===== src/rtl/ram_host_port.sv =====
// Host-side loader/unloader for one port of the shared operand RAM: packs BUS-bit beats into DATA-bit words and back.
// Define RAM_HOST_PORT_READBACK_EN to build the read (unload) path; otherwise read commands are accepted and dropped.
module ram_host_port #(
  parameter int DATA = 198,
  parameter int ADDR = 6,
  parameter int BUS  = 32
) (
  input  logic            clk,
  input  logic            reset,
  input  logic            cmd_valid,
  output logic            cmd_ready,
  input  logic            cmd_wr,
  input  logic [ADDR-1:0] cmd_addr,
  input  logic            in_valid,
  output logic            in_ready,
  input  logic [BUS-1:0]  in_data,
  output logic            out_valid,
  input  logic            out_ready,
  output logic [BUS-1:0]  out_data,
  output logic            out_last,
  output logic            ram_wr,
  output logic [ADDR-1:0] ram_addr,
  output logic [DATA-1:0] ram_din,
  input  logic [DATA-1:0] ram_dout,
  output logic            busy
);

  localparam int BEATS = (DATA + BUS - 1) / BUS;
  localparam int SRW   = BEATS * BUS;
  localparam int CW    = (BEATS > 1) ? $clog2(BEATS) : 1;

  typedef enum logic [2:0] {IDLE, LOAD, WRITE, READ, CAPT, SEND} state_t;

  state_t          state, state_next;
  logic [SRW-1:0]  sr;
  logic [CW-1:0]   cnt;
  logic [ADDR-1:0] addr_q;
  logic            cmd_accept, in_accept, beat_accept, last_beat;

  assign cmd_ready  = (state == IDLE);
  assign in_ready   = (state == LOAD);
  assign busy       = (state != IDLE);
  assign cmd_accept = cmd_valid && cmd_ready;
  assign in_accept  = in_valid && in_ready;
  assign last_beat  = (cnt == CW'(BEATS - 1));

  // Gated by reset so a reset landing on the WRITE cycle never reaches the RAM.
  assign ram_wr   = (state == WRITE) && !reset;
  assign ram_addr = addr_q;
  assign ram_din  = sr[DATA-1:0];

`ifdef RAM_HOST_PORT_READBACK_EN
  logic out_accept;

  assign out_valid   = (state == SEND);
  assign out_accept  = out_valid && out_ready;
  assign out_data    = out_valid ? sr[BUS-1:0] : '0;
  assign out_last    = out_valid && last_beat;
  assign beat_accept = in_accept || out_accept;
`else
  logic unused_read_path;

  assign out_valid        = 1'b0;
  assign out_data         = '0;
  assign out_last         = 1'b0;
  assign beat_accept      = in_accept;
  assign unused_read_path = out_ready ^ (^ram_dout);
`endif

  // NOTE: sequential state uses non-blocking (<=) so every register samples pre-edge values.
  always_ff @(posedge clk) begin
    if (reset) begin
      state  <= IDLE;
      sr     <= '0;
      cnt    <= '0;
      addr_q <= '0;
    end else begin
      state <= state_next;
      if (cmd_accept)
        addr_q <= cmd_addr;

      if (cmd_accept)
        cnt <= '0;
      else if (beat_accept)
        cnt <= last_beat ? '0 : cnt + 1'b1;

      // Beats enter at the top, so the first beat ends up least significant.
      if (in_accept)
        sr <= {in_data, sr[SRW-1:BUS]};
`ifdef RAM_HOST_PORT_READBACK_EN
      else if (state == CAPT)
        sr <= SRW'(ram_dout);
      else if (out_accept)
        sr <= sr >> BUS;
`endif
    end
  end

  // NOTE: state_next gets a default before the case so no path leaves it unassigned (no latch).
  always_comb begin
    state_next = state;
    case (state)
      IDLE: begin
        if (cmd_valid) begin
          if (cmd_wr)
            state_next = LOAD;
`ifdef RAM_HOST_PORT_READBACK_EN
          else
            state_next = READ;
`endif
        end
      end
      LOAD:    if (in_accept && last_beat) state_next = WRITE;
      WRITE:   state_next = IDLE;
`ifdef RAM_HOST_PORT_READBACK_EN
      READ:    state_next = CAPT;
      CAPT:    state_next = SEND;
      SEND:    if (out_accept && last_beat) state_next = IDLE;
`endif
      default: state_next = IDLE;
    endcase
  end

endmodule

===== config.mk =====
export PLATFORM = ihp-sg13g2
export DESIGN_NAME = ram_host_port
export DESIGN_NICKNAME = d
export VERILOG_FILES = /design/src/rtl/ram_host_port.sv
export SDC_FILE = /design/constraint.sdc
export NUM_CORES = 1
export LEC_CHECK = 0
export BUFFER_PORTS_ARGS = -buffer_cell sg13g2_buf_1
export CORE_ASPECT_RATIO = 0.7
export CORE_MARGIN = 35
export CORE_UTILIZATION = 55
export CTS_CLUSTER_DIAMETER = 150
export CTS_CLUSTER_SIZE = 7
export DETAILED_ROUTE_END_ITERATION = 6
export PLACE_DENSITY = 0.89
export SLEW_MARGIN = 40
export SYNTH_ARGS = -nofsm -noshare
export SYNTH_HDL_FRONTEND = slang
export SYNTH_SLANG_ARGS = --single-unit

===== constraint.sdc =====
create_clock -name clk -period 1.6 [get_ports clk]
set_input_delay 0.16 -clock clk [delete_from_list [all_inputs] [get_ports clk]]
set_output_delay 0.16 -clock clk [all_outputs]
set_load 0.01 [all_outputs]

# ---- Word level (Yosys, flattened, before mapping)
# Cells that the tools add are included.
dict set report word_totals {
  elab_cells 25
  register_bits 236
  in_bits 242
  out_inout_bits 242
}
dict set report op_classes {
  reduce_logical 9
  n_eq_ne 6
  mux 5
  n_addsub 1
}
# operator n
set ops {}
lappend ops {{$mux 3} 4}
lappend ops {{$pmux 3 s2} 1}
lappend ops {{$logic_and 1x1->1} 4}
lappend ops {{$ne 2x1->1 const B} 2}
lappend ops {{$add 3x1->3 const B} 1}
lappend ops {{$eq 3x1->1 const B} 1}
lappend ops {{$eq 3x2->1 const B} 1}
lappend ops {{$eq 3x3->1 const B} 1}
lappend ops {{$logic_not 3->1} 1}
lappend ops {{$reduce_and 3->1} 1}
lappend ops {{$reduce_bool 3->1} 1}
lappend ops {{$ne 2x2->1 const B} 1}
lappend ops {{$reduce_or 2->1} 1}
lappend ops {{$logic_not 1->1} 1}

# ---- Logic depth before layout (Yosys ltp)
# Gate-level depths: netlist (run 1).
dict set report depth {
  word_depth 5
  mapped_depth 7
  mapped_depth_nobuf 4
}

# ---- Least setup slack after synthesis (run 1)
# No wires, ideal clock.
dict set report synth_path {
  kind {reg-to-reg}
  start {register state[0]}
  end {register sr[22]}
  arrival_time_ns 0.715
  setup_time_ns 0.126
  period_less_slack_ns 0.842
  path_stages_with_launch 7
  slack_ns 0.758
  path_cell_list {dfrbpq_1 nor2b_1 buf_8 buf_16 buf_8 nand3_1 a21oi_1}
}
dict set report synth_via {
  elab_chain_cells 2
}
# element line_no
set synth_rtl {}
lappend synth_rtl {{start: declaration} 34} ;# state_t state, state_next;
lappend synth_rtl {{start signal: assignment} 78} ;# state <= state_next;
lappend synth_rtl {{$eq 3x1->1} 41} ;# assign in_ready = (state == LOAD);
lappend synth_rtl {{$logic_and 1x1->1} 44} ;# assign in_accept = in_valid && in_ready;
lappend synth_rtl {{end signal: assignment} 89} ;# sr <= {in_data, sr[SRW-1:BUS]};
lappend synth_rtl {{end: declaration} 35} ;# logic [SRW-1:0] sr;
# No other way between the ends.
# A chain may end at the register's enable or synchronous reset.

# ---- Worst setup path after layout (run 1)
dict set report layout_path {
  start {register state[0]}
  end {register sr[209]}
}
# Same word-level chain as after synthesis.

==> summary.md, run 1 <==
| Metric | Value |
|---|---|
| Placer Congestion | 0.580 |
| Wire per inst | 29.1 um |
| Setup ws final | 0.211 ns |
| # DRC | 0 |
| Dpl ws | 0.217 ns |
| Floorplan row count | 42 |
| Synth-to-layout area growth | 18.0% |
| Final hold violations | 0 |
| Detail Route Antenna Nets | 0 |
| WP depth | 7 |
| Layout cell share with drive strength beyond 1 | 0.0363 |
| CTS Buffer Depth | 3 |
| DR pass1 iterations | 5 |
| Status | finished clean |
| CTS tree | built |
| Max-slew violation count | 0 |
| Clock-pin slew of the registers on the worst-case setup and hold paths | 0.02 ns |
| Crit-path max FO | 8 |
| Leak | 908 nW |
| RSZ-0062 raised after global routing | false |
| Crit path DAT | 1.55 ns |
| Metal4 GRT Util | 0.000416 |
| Port bufs | 250 |
| Antenna cells | 0 |
| Via count | 9359 |
| Setup TNS | 0 ns |
| Root buffer cell | buf_8 |
| Die height | 234 um |
| # IOs | 484 |
| Worst hold path type | in -> reg |
| # Post-CTS Setup Buffers | 0 |
| Total track usage | 0.0890 |
| Worst Reg-to-Reg Cells | 7 |
| Avg Synthesized Cell Area | 16.3 um2 |
| Register area share after synthesis | 0.547 |
| Buffers and inverters on the worst path | 4 |
| H-tree levels | 3 |
| Global-route wire length before repair | 73.0 mm |
| Req. time, crit path | 1.77 ns |
| MaxCap Viol Count | 0 |
| Slowest CP cell | buf_1 |
| Worst Max-Slew Pin Slew | 0.288 ns |
| Power per Cell Area | 583 mW/mm2 |
| DR vias/cell | 5.48 |
| Most frequent CP cell | buf_1 |
| WL final | 49.7 mm |
| Max-fanout violation count | 0 |
| Seq cells post-synth | 235 |
| Die ar. | 0.0710 mm2 |
| Fmax | 720 MHz |
| Metal2 GRT Util | 0.240 |
| Mapped cell area | 0.0211 mm2 |
| CTS resizes | 0 |
| CP peak stage delay | 0.21 ns |
| Worst setup SP type | register |
| Critical path cell sequence | nor2b_1 > buf_8 > buf_2 > buf_1 > buf_1 > nand3_1 > a21oi_1 |
| Global routing's busiest layer | Metal2 |
| Largest net degree at the start of global routing | 9 |
| Fin crit share | 0.868 |
| Synth cell types | 23 |
| Peak supply drop | 23400 uV |
| Hold path cells | 3 |
| CTS sink cnt | 235 |
| Minimum clock period | 1.39 ns |
| Synth warnings | 1 |
| Setup CP Type | reg -> reg |
| Worst skew pair latency | 0.30 ns |
| Clock skew | 0.00824 ns |
| CP delay by family, top | buffers and inverters |
| Gate Count Post-Synth | 1292 |
| Global route overflow | 0 |
| Core Box Area | 0.0371 mm2 |
| CTS buffer count | 43 |
| Detailed Place HPWL | 40.6 mm |
| Headroom to the max-slew limit | 0.885 |
| Layout Nets | 1945 |
| Initial Util | 0.568 |
| Die W | 304 um |
| Tapcell Cnt | 0 |
| Final setup violation count | 0 |
| DR iter-0 viols | 566 |
| Vias in the first global route | 9358 |
| Hold-fix buffers, CTS | 0 |
| Metal3 track demand over resource | 0.128 |
| Antenna violations before repair | 0 |
| Crit end category | register |
## cells by family after synthesis
| kind of cell | Yosys count | synth area share |
|---|---|---|
| flops | 235 | 0.547 |
| buf+inv | 343 | 0.165 |
| other cells | 2 | 0.000689 |
| compound gates | 244 | 0.105 |
| simple gates | 468 | 0.183 |
## state kept, by name, indices dropped and copies added, names as in the netlist
name	count
cnt	3
ram_addr	6
sr	224
state	2
## worst min-delay path, cell delays in order
cell     delay, ns
buf_1         0.05
nand3_1       0.03
a21oi_1       0.05
## layout make-up
class / count / area, um2
tie: 269 / 1950
sequential: 235 / 11500
timing repair buffer: 437 / 3250
fill: 1764 / 12300
multi-input combinational: 712 / 6060
inverter: 5 / 29.0
clock buffer: 50 / 2050
## Yosys cell counts (all sizes together)
cell type | number | share of area
a21o | 1 | 0.00060
a21oi | 234 | 0.10
buf | 338 | 0.16
dfrbpq | 235 | 0.55
inv | 5 | 0.0014
nand2 | 226 | 0.078
nand2b | 2 | 0.00086
nand3 | 231 | 0.099
nand3b | 1 | 0.00060
nand4 | 2 | 0.0010
nor2 | 1 | 0.00034
nor2b | 1 | 0.00043
nor3 | 2 | 0.00086
o21ai | 9 | 0.0039
or2 | 1 | 0.00043
or4 | 1 | 0.00069
tiehi | 1 | 0.00034
tielo | 1 | 0.00034
## cell usage in the layout (no fill, tap or decap)
cell type and count:
tiehi 235, nor3_1 2, or2_1 1, nand4_1 2
nand3_1 231, inv_1 4, nor2_1 1, nor2b_1 1
a21oi_1 234, nand2_1 226, a21o_1 1, inv_2 1
nand2b_1 2, dfrbpq_1 235, or4_1 1, buf_16 40
tielo 34, buf_1 426, buf_2 7, buf_8 14
nand3b_1 1, o21ai_1 9
## metrics by stage
| step | utilization | std cells | hold slack [ns] | area (um2) | total power, mW |
|---|---|---|---|---|---|
| floorplan | - | 1559 | 0.266 | 23000 | 8.55 |
| global placement | 0.614 | 1657 | 0.280 | 22800 | 8.55 |
| detailed placement | 0.615 | 1658 | 0.288 | 22800 | 8.57 |
| CTS | 0.670 | 1708 | 0.000342 | 24900 | 14.5 |
| global route | 0.670 | 1708 | 0.00667 | 24900 | 14.8 |
| finish | 0.670 | 1708 | 0.0311 | 24900 | 14.5 |
## per-layer routing
metal,vias to the layer above,part of all wire,routed length (um)
Metal5,-,0,0
Metal4,0,0.024,1180
Metal3,223,0.40,19800
Metal2,4281,0.58,28700
Metal1,4855,-,-
## worst paths after layout
kind | from | end | slack, ns
max | state[0] | sr[209] | 0.21
min | in_data[21] | sr[213] | 0.03
max reg2reg | state[0] | sr[209] | 0.21
min reg2reg | sr[12] | sr[12] | 0.29
## power breakdown
group	internal (mW)	switching [mW]
Clock	4.07	1.88
Combinational	0.125	0.384
Sequential	8.01	0.0149
Total	12.2	2.28
(Power assumes the default switching activity.)
==> run 2: changes to the inputs <==
--- a/config.mk
+++ b/config.mk
@@ -8,11 +8,11 @@
 export BUFFER_PORTS_ARGS = -buffer_cell sg13g2_buf_1
 export CORE_ASPECT_RATIO = 0.7
 export CORE_MARGIN = 35
-export CORE_UTILIZATION = 55
+export CORE_UTILIZATION = 46
 export CTS_CLUSTER_DIAMETER = 150
 export CTS_CLUSTER_SIZE = 7
 export DETAILED_ROUTE_END_ITERATION = 6
-export PLACE_DENSITY = 0.89
+export PLACE_DENSITY = 0.79
 export SLEW_MARGIN = 40
 export SYNTH_ARGS = -nofsm -noshare
 export SYNTH_HDL_FRONTEND = slang
==> constraint.sdc (replaced) <==
create_clock -name clk -period 1.1 [get_ports clk]
set_input_delay 0.11 -clock clk [delete_from_list [all_inputs] [get_ports clk]]
set_output_delay 0.11 -clock clk [all_outputs]
set_load 0.01 [all_outputs]
==> summary.md, run 2 (synthesized netlist as in run 1, its figures left out) <==
| Metric | Value |
|---|---|
| Crit path DAT | 1.23 ns |
| Minimum clock period | 1.07 ns |
| Switching Power | 3.35 mW |
| Switch share | 0.157 |
| Global-route wire length before repair | 75.3 mm |
| CTS sink cnt | 235 |
| Fin crit share | 0.969 |
| Commonest non-fill, non-tap cells in the layout | buf_1 (372), tiehi (235), dfrbpq_1 (233) |
| Peak supply drop | 11500 uV |
| Sequential cell area | 0.0115 mm2 |
| Final Util | 0.590 |
| MaxCap Viol Count | 0 |
| Worst setup SP type | register |
| Root buffer cell | buf_8 |
| Int Power | 17.9 mW |
| Placer Congestion | 0.582 |
| Total track usage | 0.0809 |
| Worst hold path type | in -> reg |
| Port bufs | 250 |
| Worst Reg-to-Reg Cells | 6 |
| Headroom to the max-slew limit | 0.913 |
| Detail Route Antenna Nets | 0 |
| Finished Cell Area | 0.0262 mm2 |
| Dpl cell area | 0.0233 mm2 |
| CTS Buffer Depth | 3 |
| Largest net degree at the start of global routing | 9 |
| Hold path cells | 3 |
| Crit end category | register |
| Max-slew violation count | 0 |
| Detailed Place HPWL | 41.6 mm |
| # IOs | 484 |
| Layout cell share with drive strength beyond 1 | 0.0767 |
| Fmax | 938 MHz |
| Area of the multi-input gates | 0.00608 mm2 |
| Setup CP Type | reg -> reg |
| Initial Util | 0.474 |
| Power per Cell Area | 814 mW/mm2 |
| Antenna cells | 0 |
| DR iter-0 viols | 617 |
| CTS tree | built |
| Tapcell Cnt | 0 |
| # DRC | 0 |
| Req. time, crit path | 1.27 ns |
| Die ar. | 0.0811 mm2 |
| Worst hold endpoint | sr[223] |
| Sequential power share | 0.548 |
| Global route overflow | 0 |
| Clock skew | 0.00522 ns |
| Final hold violations | 0 |
| Final setup violation count | 0 |
| Via count | 9514 |
| WL final | 51.8 mm |
| DR vias/cell | 5.41 |
| Fill count | 2316 |
| Status | finished clean |
| Layout Nets | 1997 |
| Synth-to-layout area growth | 24.3% |
| Clock-pin slew of the registers on the worst-case setup and hold paths | 0.02 ns |
| R2R Path End | sr[145] |
| Combinational power share | 0.045 |
| Worst hold start | in_data[31] |
| Die height | 249 um |
| Clock power frac | 0.406 |
| Floorplan row count | 46 |
| Most flop-heavy register | sr |
| Max-fanout violation count | 0 |
| Setup TNS | 0 ns |
| Commonest non-fill, non-tap cell in the layout | buf_1 |
| DR pass1 iterations | 5 |
| Max reg flops | 224 |
| RSZ-0062 raised after global routing | false |
| Die W | 326 um |
| Worst Max-Slew Pin Slew | 0.218 ns |
| Vias in the first global route | 9582 |
| Reg-to-Reg Start | state[0] |
| Wire per inst | 29.4 um |
| Core Box Area | 0.0444 mm2 |
| Worst skew pair latency | 0.30 ns |
| FF-to-FF setup slack | 0.03 ns |
| Antenna violations before repair | 0 |
| Crit-path max FO | 7 |
| CTS buffer count | 43 |
| H-tree levels | 3 |
| Leak | 1300 nW |
-- run 2: how the worst max path moves through the flow --
stage                     slack [ns]  cells past startpoint       to  startpoint
after floorplan                 0.26                      6   sr[22]    state[0]
after global placement          0.02                      5  sr[122]    state[0]
after detailed placement       -0.11                      8   sr[66]    state[1]
after CTS                      0.002                      7  sr[173]    state[1]
after global routing          0.0005                      6  sr[145]    state[0]
final                           0.03                      6  sr[145]    state[0]
-- run 2: power groups by stage --
stage | combinational, mW | sequential (mW) | clock (mW)
2_1_floorplan | 0.668 | 11.8 | 0
5_1_grt | 1.06 | 11.7 | 9.07
3_5_place_dp | 0.800 | 11.8 | 0
3_3_place_gp | 0.783 | 11.8 | 0
6_report | 0.968 | 11.7 | 8.65
4_1_cts | 0.911 | 11.7 | 8.74
-- run 2: cell type report --
cell class,instances,share of cell area
Clock buffer,50,0.0783
Inverter,5,0.00111
Multi-Input combinational cell,712,0.232
Sequential cell,235,0.440
Tie cell,269,0.0746
Timing Repair Buffer,489,0.174
-- run 2: metal layers --
metal | GRT usage | wire length [um] | vias up
Metal2 | 0.215 | 29500 | 4328
Metal3 | 0.117 | 20900 | 222
Metal1 | - | - | 4962
Metal5 | 0 | 7 | -
Metal4 | 0.00151 | 1400 | 2
-- run 2: timing repair --
item | in CTS | in global routing
endpoints found under the setup margin | 62 | 126
gates resized for setup | 14 | 24
endpoints found under the hold margin | 38 | 0
hold buffers | 39 | 0
setup buffers | 1 | 1
pin swaps | 0 | 7
-- run 2: worst max-delay path, stage by stage, from the launching register on --
cell and delay (ns):
dfrbpq_2 0.19, nor2b_2 0.16, buf_8 0.13, buf_8 0.09, buf_2 0.11, nand3_1 0.13
a21oi_1 0.10
-- run 2: stage by stage --
step                      hold slack, ns  power [mW]  cells  setup slack (ns)
after global routing              0.0231        21.8   1760          0.000545
after global placement             0.281        12.5   1668            0.0161
final                             0.0343        21.3   1760            0.0337
after detailed placement           0.283        12.6   1670            -0.106
after floorplan                    0.216        12.4   1559             0.258
after CTS                        0.00818        21.3   1760           0.00164
